<file path="src/rtl/unsigned_div_pkg.sv">
// Shared types and constants for the 16/8 sequential restoring divider.
package unsigned_div_pkg;

  localparam int DIV_DW   = 16;
  localparam int DIV_VW   = 8;
  localparam int DIV_L    = 4;
  localparam int CNT_W    = $clog2(DIV_DW);
  localparam int N_EXACT  = DIV_DW;
  localparam int N_APPROX = DIV_DW - DIV_L;

  typedef enum logic [1:0] {
    IDLE,
    BUSY,
    DIV0,
    DONE
  } state_e;

endpackage

</file>
<file path="src/rtl/div_restore_step.sv">
// One restoring-division iteration: shift in a dividend bit, subtract the divisor if it fits.
module div_restore_step
  import unsigned_div_pkg::*;
#(
  parameter int VW = DIV_VW
) (
  input  logic [VW-1:0] rem_i,
  input  logic          bit_i,
  input  logic [VW-1:0] divisor_i,
  output logic [VW-1:0] rem_o,
  output logic          q_o
);

  logic [VW:0]   shifted;
  logic [VW-1:0] diff;

  // The true difference is below the divisor whenever q_o is set, so VW bits suffice.
  assign shifted = {rem_i, bit_i};
  assign diff    = shifted[VW-1:0] - divisor_i;
  assign q_o     = (shifted >= {1'b0, divisor_i});
  assign rem_o   = q_o ? diff : shifted[VW-1:0];

endmodule

</file>
<file path="src/rtl/unsigned_seq_divider_16by8.sv">
// Iterative 16/8 unsigned restoring divider with valid/ready on both sides.
// Defining APPROX_DIV_EN skips the low DIV_L quotient bits (they read as zero).
module unsigned_seq_divider_16by8
  import unsigned_div_pkg::*;
(
  input  logic              clk,
  input  logic              rst_n,
  input  logic              in_valid,
  output logic              in_ready,
  input  logic [DIV_DW-1:0] dividend,
  input  logic [DIV_VW-1:0] divisor,
  output logic              out_valid,
  input  logic              out_ready,
  output logic [DIV_DW-1:0] quotient,
  output logic [DIV_VW-1:0] remainder,
  output logic              div0
);

`ifdef APPROX_DIV_EN
  localparam int N = N_APPROX;
`else
  localparam int N = N_EXACT;
`endif
  localparam int QSHIFT = DIV_DW - N;

  state_e            state_q;
  logic [CNT_W-1:0]  cnt_q;
  logic [DIV_VW-1:0] rem_q;
  logic [DIV_DW-1:0] dvd_q;
  logic [DIV_VW-1:0] dsr_q;
  logic              in_ready_q;
  logic              out_valid_q;
  logic [DIV_DW-1:0] quo_q;
  logic [DIV_VW-1:0] remo_q;
  logic              div0_q;

  logic [DIV_VW-1:0] rem_d;
  logic              qbit_d;
  logic [DIV_DW-1:0] dvd_d;

  div_restore_step #(
    .VW(DIV_VW)
  ) u_step (
    .rem_i    (rem_q),
    .bit_i    (dvd_q[DIV_DW-1]),
    .divisor_i(dsr_q),
    .rem_o    (rem_d),
    .q_o      (qbit_d)
  );

  // Dividend bits leave at the top while quotient bits enter at the bottom.
  assign dvd_d = {dvd_q[DIV_DW-2:0], qbit_d};

  always_ff @(posedge clk or negedge rst_n) begin
    if (!rst_n) begin
      state_q     <= IDLE;
      cnt_q       <= '0;
      rem_q       <= '0;
      dvd_q       <= '0;
      dsr_q       <= '0;
      in_ready_q  <= 1'b1;
      out_valid_q <= 1'b0;
      quo_q       <= '0;
      remo_q      <= '0;
      div0_q      <= 1'b0;
    end else begin
      case (state_q)
        IDLE: begin
          if (in_valid && in_ready_q) begin
            dvd_q      <= dividend;
            dsr_q      <= divisor;
            rem_q      <= '0;
            in_ready_q <= 1'b0;
            if (divisor == '0) begin
              state_q <= DIV0;
            end else begin
              state_q <= BUSY;
              cnt_q   <= CNT_W'(N - 1);
            end
          end
        end
        BUSY: begin
          rem_q <= rem_d;
          dvd_q <= dvd_d;
          cnt_q <= cnt_q - 1'b1;
          // In approximate mode the untouched low dividend bits sit above the quotient and are shifted out.
          if (cnt_q == '0) begin
            state_q     <= DONE;
            out_valid_q <= 1'b1;
            quo_q       <= dvd_d << QSHIFT;
            remo_q      <= rem_d;
            div0_q      <= 1'b0;
          end
        end
        DIV0: begin
          state_q     <= DONE;
          out_valid_q <= 1'b1;
          quo_q       <= '1;
          remo_q      <= dvd_q[DIV_VW-1:0];
          div0_q      <= 1'b1;
        end
        DONE: begin
          if (out_ready) begin
            state_q     <= IDLE;
            out_valid_q <= 1'b0;
            in_ready_q  <= 1'b1;
          end
        end
        default: state_q <= IDLE;
      endcase
    end
  end

  assign in_ready  = in_ready_q;
  assign out_valid = out_valid_q;
  assign quotient  = quo_q;
  assign remainder = remo_q;
  assign div0      = div0_q;

endmodule

</file>
<file path="config.mk">
export PLATFORM = asap7
export DESIGN_NAME = unsigned_seq_divider_16by8
export DESIGN_NICKNAME = d
export VERILOG_FILES = /design/src/rtl/unsigned_div_pkg.sv /design/src/rtl/div_restore_step.sv /design/src/rtl/unsigned_seq_divider_16by8.sv
export SDC_FILE = /design/constraint.sdc
export NUM_CORES = 1
export LEC_CHECK = 0
export ABC_CLOCK_PERIOD_IN_PS = 535
export BUFFER_PORTS_ARGS = -buffer_cell BUFx3_ASAP7_75t_R
export CAP_MARGIN = 40
export CELL_PAD_IN_SITES_DETAIL_PLACEMENT = 2
export CELL_PAD_IN_SITES_GLOBAL_PLACEMENT = 2
export CORE_UTILIZATION = 39
export CORNER = WC
export DETAILED_ROUTE_END_ITERATION = 16
export PLACE_DENSITY = 0.91
export SLEW_MARGIN = 0
export SYNTH_ARGS = -nofsm -noshare
export SYNTH_HDL_FRONTEND = slang
export SYNTH_SLANG_ARGS = --single-unit
</file>
<file path="constraint.sdc">
# times in ps, capacitances in fF
create_clock -name clk -period 535 [get_ports clk]
set_input_delay 107 -clock clk [delete_from_list [all_inputs] [get_ports clk]]
set_output_delay 107 -clock clk [all_outputs]
set_load 2 [all_outputs]
</file>
Word-level counts from Yosys, hierarchy flattened
Index checks and enable logic that the tools add are counted.

Bits in registers: 65. Input bits: 28. Output and inout port bits: 27. Logic and storage cells: 60.

Add/sub/neg operators: 2. Order comparisons: 1. Equal/unequal tests: 7. Muxes and demuxes: 25. Reductions and logical operators: 15.

Operator list (number): case mux 16 bit (2 select lines) (2); 2-to-1 mux 16 bit (2); case mux 8 bit (2 select lines) (2); 2-to-1 mux 8 bit (3); AND reduction 3 bit (4); greater-or-equal comparator 9 x 8 -> 1 bit (1); logical NOT 8 bit (1); 2-to-1 mux 2 bit (4); 2-to-1 mux 4 bit (2); != test 2 bit (second input constant) (4); case mux 2 bit (4 select lines) (1); case mux 4 bit (2 select lines) (1); subtractor 8 bit (1); AND reduction 2 bit (3); nonzero test 2 bit (3); 2-to-1 mux 1 bit (5); == test 2 bit (second input constant) (2); logical NOT 4 bit (1); case mux 1 bit (2 select lines) (2); subtractor 4 x 1 -> 4 bit (second input constant) (1); case mux 1 bit (3 select lines) (1); nonzero test 3 bit (1); == test 2 x 1 -> 1 bit (second input constant) (1); logical NOT 2 bit (1); logical AND 1 bit (1).

Logic depth before layout (Yosys ltp)
Gate-level depths: netlist (run 1).

Depth in word-level cells: 4. Gate-level depth with buffers: 10. Gate-level depth less buffers: 9.

Hierarchy
From an unflattened synthesis (run 1), not the netlist that was laid out.

Cell total of the unflattened synthesis: 444. Area total of the unflattened synthesis: 59.326 µm².

Modules (own cells, without submodules): unsigned_seq_divider_16by8 (times used 1, cells an instance 357, area an instance 49.543 µm², sequential area each 24.640 µm²); div_restore_step (times used 1, cells an instance 87, area an instance 9.783 µm², sequential area each 0.000 µm²).

Least setup slack after synthesis (run 1)
OpenSTA, ideal clock, no wires.

Path type: register to register. Start: register dsr_q[3]. End: register rem_q[0]. Setup time: 33.0 ps. Arrival: 472.6 ps. Required time: 502.0 ps. Setup slack: 29.5 ps. Cell stages (with the launch flop): 10. Path buffers: 2. Clock period less this slack: 505.5 ps. Cells stage by stage: DFFASRHQNx1 > XOR2x2 > AO221x1 > AO221x1 > AO21x1 > BUFx6f > AO21x1 > XOR2x2 > AO32x1 > BUFx3.

Longest elaborated chain between the ends: 3.

RTL lines: start, declared (line unsigned_seq_divider_16by8.sv:30) `logic [DIV_VW-1:0] dsr_q;`; start signal, assigned (line unsigned_seq_divider_16by8.sv:71) `dsr_q <= divisor;`; greater-or-equal comparator 9 x 8 -> 1 bit (line div_restore_step.sv:20) `assign q_o = (shifted >= {1'b0, divisor_i});`; 2-to-1 mux 8 bit (line div_restore_step.sv:21) `assign rem_o = q_o ? diff : shifted[VW-1:0];`; case mux 8 bit (2 select lines) (line unsigned_seq_divider_16by8.sv:67) `case (state_q)`; end signal, assigned (line unsigned_seq_divider_16by8.sv:83) `rem_q <= rem_d;`; end, declared (line unsigned_seq_divider_16by8.sv:28) `logic [DIV_VW-1:0] rem_q;`.

No other way between the ends. A chain may end at the register's enable or synchronous reset.

Worst setup path in the final report (run 1)
Start: register dvd_q[15]. End: register remo_q[4] (netlist: remainder[4]).

Longest elaborated chain between the ends: 4. Elaborated cells between the ends (all ways): 5. Those cells by class: add/sub (1); order compare (1); mux (3).

RTL lines: start, declared (line unsigned_seq_divider_16by8.sv:29) `logic [DIV_DW-1:0] dvd_q;`; start signal, assigned (line unsigned_seq_divider_16by8.sv:70) `dvd_q <= dividend;`; start signal, assigned (line unsigned_seq_divider_16by8.sv:84) `dvd_q <= dvd_d;`; subtractor 8 bit / greater-or-equal comparator 9 x 8 -> 1 bit (equally long branches) (line div_restore_step.sv:19, div_restore_step.sv:20); 2-to-1 mux 8 bit (*) (line div_restore_step.sv:21); 2-to-1 mux 8 bit (*) (line unsigned_seq_divider_16by8.sv:87) `if (cnt_q == '0) begin`; case mux 8 bit (2 select lines) (*) (line unsigned_seq_divider_16by8.sv:67); end signal, assigned (line unsigned_seq_divider_16by8.sv:91) `remo_q <= rem_d;`; end signal, assigned (line unsigned_seq_divider_16by8.sv:99) `remo_q <= dvd_q[DIV_VW-1:0];`; end, declared (line unsigned_seq_divider_16by8.sv:34) `logic [DIV_VW-1:0] remo_q;`.

Every way passes the cells marked *; elsewhere a longest branch is shown, timed or not. The select of a mux whose other input is x is not followed.

==> impl_metrics.json, run 1 <==
{
  "async_flop_share_pct": 100.0,
  "synth.most_common_cell": "DFFASRHQNx1",
  "yosysUniqueCellTypes": 34,
  "cp.required_ps": 597,
  "synth_area_um2": 53.71,
  "core.rowCount": 43,
  "dr_wl_m3_um": 684,
  "numPortBuffers": 54,
  "cp-start-kind": "register",
  "area_growth_syn_to_layout_pct": 20.57,
  "rsz0062_at_grt": "false",
  "slew-limit-headroom_pct": 27.68,
  "hold_ws_ps": 40.67,
  "ys_seq_elements": 65,
  "drc": 0,
  "outcome": "finished, final reports clean",
  "grt_max_degree": 42,
  "track_usage_pct": 8.616,
  "worst_slew_pin_slew_ps": 231.4,
  "cts-root-buf": "BUFx4",
  "clkSlewWorstSetupHoldPaths_ps": 37,
  "final_cells": 588,
  "wl_per_cell_um": 2.221,
  "cp_cell_sequence": "AND2x2 -> FAx1 -> MAJx2 -> AO21x1 -> XNOR2x2 -> AO21x1 -> XNOR2x1 -> OA222x2",
  "timing.setup.tns_ps": 0,
  "clock_path_buffers": 2,
  "floorplan.initialDensity_pct": 39.66,
  "worst-path-buf-inv": 0,
  "power_w": 0.0007513,
  "path_max_fanout": 5,
  "ioPinCount": 55,
  "period_share_pct": 96.44,
  "fillers": 877,
  "power_density_nw_per_um2": 11600,
  "drt_iter0_drc": 103,
  "placed_cells": 572,
  "core_area_um2": 135.4,
  "slowest_stage": "DFFASRHQNx1",
  "ant_nets": 0,
  "finalHoldViolations": 0,
  "synth_flop_cell": "DFFASRHQNx1",
  "wl_m2_um": 488,
  "synth_common_cells": "65 x DFFASRHQNx1, 51 x INVx1, 39 x NAND2x1",
  "wl_m4_um": 78,
  "holdPathEnd": "dsr_q[6]$_DFFE_PN0P_",
  "grt_pass1_vias": 4006,
  "critPathMaxStageDelay_ps": 123,
  "vdd_drop_max_uv": 3229,
  "arrival_ps": 578,
  "cts_tree": "done",
  "yosys.area.top_type": "DFFASRHQNx1",
  "totalWireLength_um": 1306,
  "die_w_um": 13.74,
  "synth_top_area_share_pct": 45.87,
  "dpl_cell_area_um2": 62.97,
  "cp-end-kind": "register",
  "grt_first_pass_wirelength_um": 2092,
  "ys_seq_area_share_pct": 45.87,
  "cp_top_family": "compound AO/OA/AOI/OAI gates",
  "yosys-top-cells-area": "DFFASRHQNx1 46%, NAND2x1 6.4%, AO21x1 6.0%",
  "netlist_instances": 377,
  "clock_skew_ps": 7.302,
  "cp_common_cell": "AO21x1",
  "cts_made_buffers": 9,
  "reg2reg_depth": 8,
  "num_antenna_cells": 0,
  "die_area_um2": 188.7,
  "drv_cap": 0,
  "nets": 526,
  "r2r_slack_ps": 19,
  "drive_gt1_share_pct": 33.27,
  "cts_max_level": 3,
  "postSynthAreaPerCell_um2": 0.1425,
  "critPathKind": "register to register",
  "place.gp.congestion": 0.5795,
  "vias": 3970,
  "finalInstanceArea_um2": 64.76,
  "final-max-slew-violation-count": 0,
  "drt-pass1-iter-count": 4,
  "clkLatencyLatePin_ps": 94,
  "overflow": 0,
  "r2r-end": "remainder[4]$_DFFE_PN0P_",
  "holdCritStartpoint": "divisor[6]",
  "clock.fmax_mhz": 1938,
  "setup_viol": 0,
  "hold_depth": 2,
  "reg2reg_from": "dvd_q[15]$_DFFE_PN0P_",
  "via_per_inst": 6.752,
  "cts.sinks": 65,
  "min_path_type": "input pin to register",
  "die_h_um": 13.74,
  "fin_crit_ps": 515.9,
  "yosys_warnings": 1,
  "p_leak_nw": 606.1,
  "dp_hpwl_um": 929
}
## area by class of cell
class | count | area (um2) | area share [%]
Multi-Input combinational cell | 234 | 24.73 | 38.18
Tap cell | 86 | 2.508 | 3.872
Clock buffer | 9 | 0.9185 | 1.418
Sequential cell | 65 | 24.64 | 38.05
Timing Repair Buffer | 71 | 6.036 | 9.320
Inverter | 51 | 2.231 | 3.444
Tie cell | 65 | 2.843 | 4.390
Clock inverter | 7 | 0.8602 | 1.328
## worst max-delay path by stage
stage                     depth (start not counted)                       end  slack [ps]                  start
after floorplan                                   9      rem_q[0]$_DFFE_PN0P_          29   dsr_q[3]$_DFFE_PN0P_
after global placement                            7      rem_q[0]$_DFFE_PN0P_          42   dsr_q[4]$_DFFE_PN0P_
after detailed placement                          8  remainder[3]$_DFFE_PN0P_          30   dsr_q[1]$_DFFE_PN0P_
after CTS                                         8  remainder[4]$_DFFE_PN0P_          20  dvd_q[15]$_DFFE_PN0P_
after global routing                              8  remainder[4]$_DFFE_PN0P_           9  dvd_q[15]$_DFFE_PN0P_
final                                             8  remainder[4]$_DFFE_PN0P_          19  dvd_q[15]$_DFFE_PN0P_
## stage by stage
step / setup WS, ps / utilization, %
2_1_floorplan: 29.47 / -
3_3_place_gp: 41.97 / 46.50
3_5_place_dp: 30.20 / 46.50
4_1_cts: 20.17 / 47.81
5_1_grt: 8.860 / 47.83
6_report: 19.05 / 47.83
## timing repair
item,4_1_cts,5_1_grt
endpoints found under the setup margin,0,1
gates resized for setup,0,1
hold buffers,0,0
setup buffers,0,0
## per-layer routing
| layer | global-route usage [%] | share of wire [%] |
|---|---|---|
| M3 | 18.22 | 52 |
| M5 | 3.454 | 4.2 |
| M4 | 1.498 | 6.0 |
| M6 | 0 | 0 |
| M7 | 0 | 0 |
| M2 | 18.79 | 37 |
## registers in the layout, summed over array words and instances (netlist names)
| signal | count |
|---|---|
| dsr_q | 8 |
| in_ready | 1 |
| remainder | 8 |
| rem_q | 8 |
| cnt_q | 4 |
| state_q | 2 |
| out_valid | 1 |
| div0 | 1 |
| dvd_q | 16 |
| quotient | 16 |
## power breakdown
group | leakage, nW | internal (W) | switching [W]
clock | 25.6 | 0.0000297 | 0.0000473
sequential | 173 | 0.000201 | 0.0000460
combinational | 408 | 0.000214 | 0.000213
## cell families after synthesis
group           after synthesis  share of synthesized area (%)
other cells                   1                        0.08143
flops                        65                          45.87
xor+xnor                     11                          3.339
compound gates              120                          25.24
buf+inv                      77                          8.035
simple gates                100                          16.56
fa+ha+maj                     3                         0.8686
## layout by cell type (no fill, tap or decap), types with 2 or more instances in the layout
cell	count
TIEHIx1	65
OAI21x1	4
XNOR2x2	5
BUFx3	56
BUFx4	9
XNOR2x1	2
AO221x1	4
INVx5	3
MAJx2	2
OA21x2	12
NOR2x1	13
AO22x1	2
OA211x2	19
AOI22x1	2
NAND2x1	39
OR3x1	5
XOR2x2	4
AND3x1	8
AND2x2	23
AO21x1	36
OA222x2	4
BUFx2	14
DFFASRHQNx1	65
OR2x2	5
INVx3	2
AO32x1	5
OA22x2	2
OAI22x1	5
OR4x1	4
INVx1	51
AOI21x1	22
AND4x1	2
(Power assumes the default switching activity.)
==> run 2, diff against run 1 <==
Settings changed: BUFFER_PORTS_ARGS -buffer_cell BUFx3_ASAP7_75t_R to -buffer_cell BUFx2_ASAP7_75t_R.
==> run 2 against run 1 <==
- final cell count stayed put
- register-to-register slack better by 7 ps
- sequential power hardly changed
- global-route usage is 0.17 points lower
- maximum frequency is 1.4% higher
- clock power is 7.0% higher
- core utilization is 0.60 points lower
- largest power group unchanged
==> impl_metrics.json, run 2 (same netlist as run 1, synthesis figures left out) <==
{
  "cp-end-kind": "register",
  "top_layer": "M5",
  "power_density_nw_per_um2": 11640,
  "nets": 526,
  "clock_skew_ps": 7.048,
  "dp_hpwl_um": 938.4,
  "outcome": "finished, final reports clean",
  "drc": 0,
  "wl_m4_um": 67,
  "cts_hold_buf": 0,
  "comb_power_share_pct": 55.5,
  "critPathKind": "register to register",
  "cts_made_buffers": 9,
  "cts-root-buf": "BUFx4",
  "pwr-share-clk_pct": 11.1,
  "sw_frac_of_total_pct": 40.20,
  "place.gp.congestion": 0.5785,
  "postCtsSetupBuffers": 0,
  "dpl_cell_area_um2": 62.18,
  "switchingPower_w": 0.0002991,
  "layout_common_cells": "68 x BUFx2, 65 x DFFASRHQNx1, 65 x TIEHIx1, 51 x INVx1, 39 x NAND2x1",
  "totalWireLength_um": 1258,
  "cp-startpoint": "dvd_q[15]$_DFFE_PN0P_",
  "drt_iter0_drc": 70,
  "clkSlewWorstSetupHoldPaths_ps": 34,
  "vias": 3949,
  "core_area_um2": 135.4,
  "grt_pass1_vias": 4045,
  "die_w_um": 13.74,
  "drv_cap": 0,
  "wl_per_cell_um": 2.139,
  "vdd_drop_max_uv": 3266,
  "cts.sinks": 65,
  "setup_viol": 0,
  "fillers": 894,
  "min_path_type": "input pin to async pin",
  "arrival_ps": 569,
  "finalInstanceArea_um2": 63.95,
  "floorplan.initialDensity_pct": 39.66,
  "core.rowCount": 43,
  "clock_path_buffers": 2,
  "cts_max_level": 3,
  "worst_slew_pin_slew_ps": 236.6,
  "clock.fmax_mhz": 1966,
  "num_antenna_cells": 0,
  "numPortBuffers": 54,
  "period_share_pct": 95.09,
  "ioPinCount": 55,
  "final-max-slew-violation-count": 0,
  "fin_crit_ps": 508.7,
  "clkLatencyLatePin_ps": 92,
  "cp-start-kind": "register",
  "drive_gt1_share_pct": 33.27,
  "reg2reg_from": "dvd_q[15]$_DFFE_PN0P_",
  "cp.required_ps": 596,
  "track_usage_pct": 8.445,
  "dr_wl_m3_um": 659,
  "path_max_fanout": 5,
  "final_common_cell": "BUFx2",
  "slew-limit-headroom_pct": 26.06,
  "power_frac_seq_pct": 33.4,
  "wl_m2_um": 473,
  "p_leak_nw": 581.1,
  "ant_nets": 0,
  "cts_tree": "done",
  "internal_power_w": 0.0004444,
  "cts-resized-gates": 0,
  "die_area_um2": 188.7,
  "drt-pass1-iter-count": 4,
  "grt_first_pass_wirelength_um": 2043,
  "rsz0062_at_grt": "false",
  "die_h_um": 13.74,
  "timing.setup.tns_ps": 0,
  "area_growth_syn_to_layout_pct": 19.05,
  "hold_ws_ps": 40.56,
  "via_per_inst": 6.716,
  "overflow": 0,
  "grt_max_degree": 41,
  "finalHoldViolations": 0
}
==> run 2: changes by cell type in the layout (fill, tap and decap cells not counted) <==
cell	before	now
BUFx10	0	1
BUFx2	14	68
BUFx3	56	2
BUFx8	0	1
CKINVDCx5p33	1	0
INVx3	2	3
INVx4	1	0
INVx5	3	0
INVx6	0	2
==> run 2: routing by layer <==
metal  up-vias  global-route usage, %
M1        1439                      -
M2        2269                  18.25
M3         190                  17.64
M4          51                  1.478
M5           0                  3.867
M6           0                      0
M7           -                      0
==> run 2: power by group through the flow <==
stage	clock network, W	logic [W]	registers (W)
2_1_floorplan	0	0.000358	0.000242
3_3_place_gp	0	0.000403	0.000249
3_5_place_dp	0	0.000412	0.000252
4_1_cts	0.0000834	0.000415	0.000249
5_1_grt	0.0000873	0.000435	0.000253
6_report	0.0000824	0.000413	0.000248
==> run 2: area by class of cell <==
class | count | area [um2] | area share (%)
Clock buffer | 11 | 1.298 | 2.029
Multi-Input combinational cell | 234 | 24.73 | 38.67
Tap cell | 86 | 2.508 | 3.922
Inverter | 51 | 2.231 | 3.488
Tie cell | 65 | 2.843 | 4.446
Clock inverter | 5 | 0.4520 | 0.7068
Sequential cell | 65 | 24.64 | 38.53
Timing Repair Buffer | 71 | 5.249 | 8.208
==> run 2: stage by stage <==
step	util [%]	power, W	instances	setup WS, ps
2_1_floorplan	-	0.0006001	441	29.47
3_3_place_gp	45.92	0.0006513	572	40.47
3_5_place_dp	45.92	0.0006641	572	23.36
4_1_cts	47.21	0.0007468	588	20.58
5_1_grt	47.22	0.0007760	588	12.54
6_report	47.22	0.0007441	588	26.28
==> run 2: worst paths after layout <==
path | to | slack [ps] | cells after the start
max | remainder[4]$_DFFE_PN0P_ | 26 | 8
min | rem_q[4]$_DFFE_PN0P_ | 41 | 1
max reg2reg | remainder[4]$_DFFE_PN0P_ | 26 | 8
min reg2reg | rem_q[7]$_DFFE_PN0P_ | 81 | 1
max in group asynchronous | dvd_q[11]$_DFFE_PN0P_ | 345 | 2
min in group clk | dsr_q[2]$_DFFE_PN0P_ | 44 | 2
==> run 2: critical path, cell delays in order (launching register included) <==
cell and delay, ps:
DFFASRHQNx1 123, AND2x2 53, FAx1 48, MAJx2 53
AO21x1 32, XNOR2x2 54, AO21x1 38, XNOR2x1 23
OA222x2 54
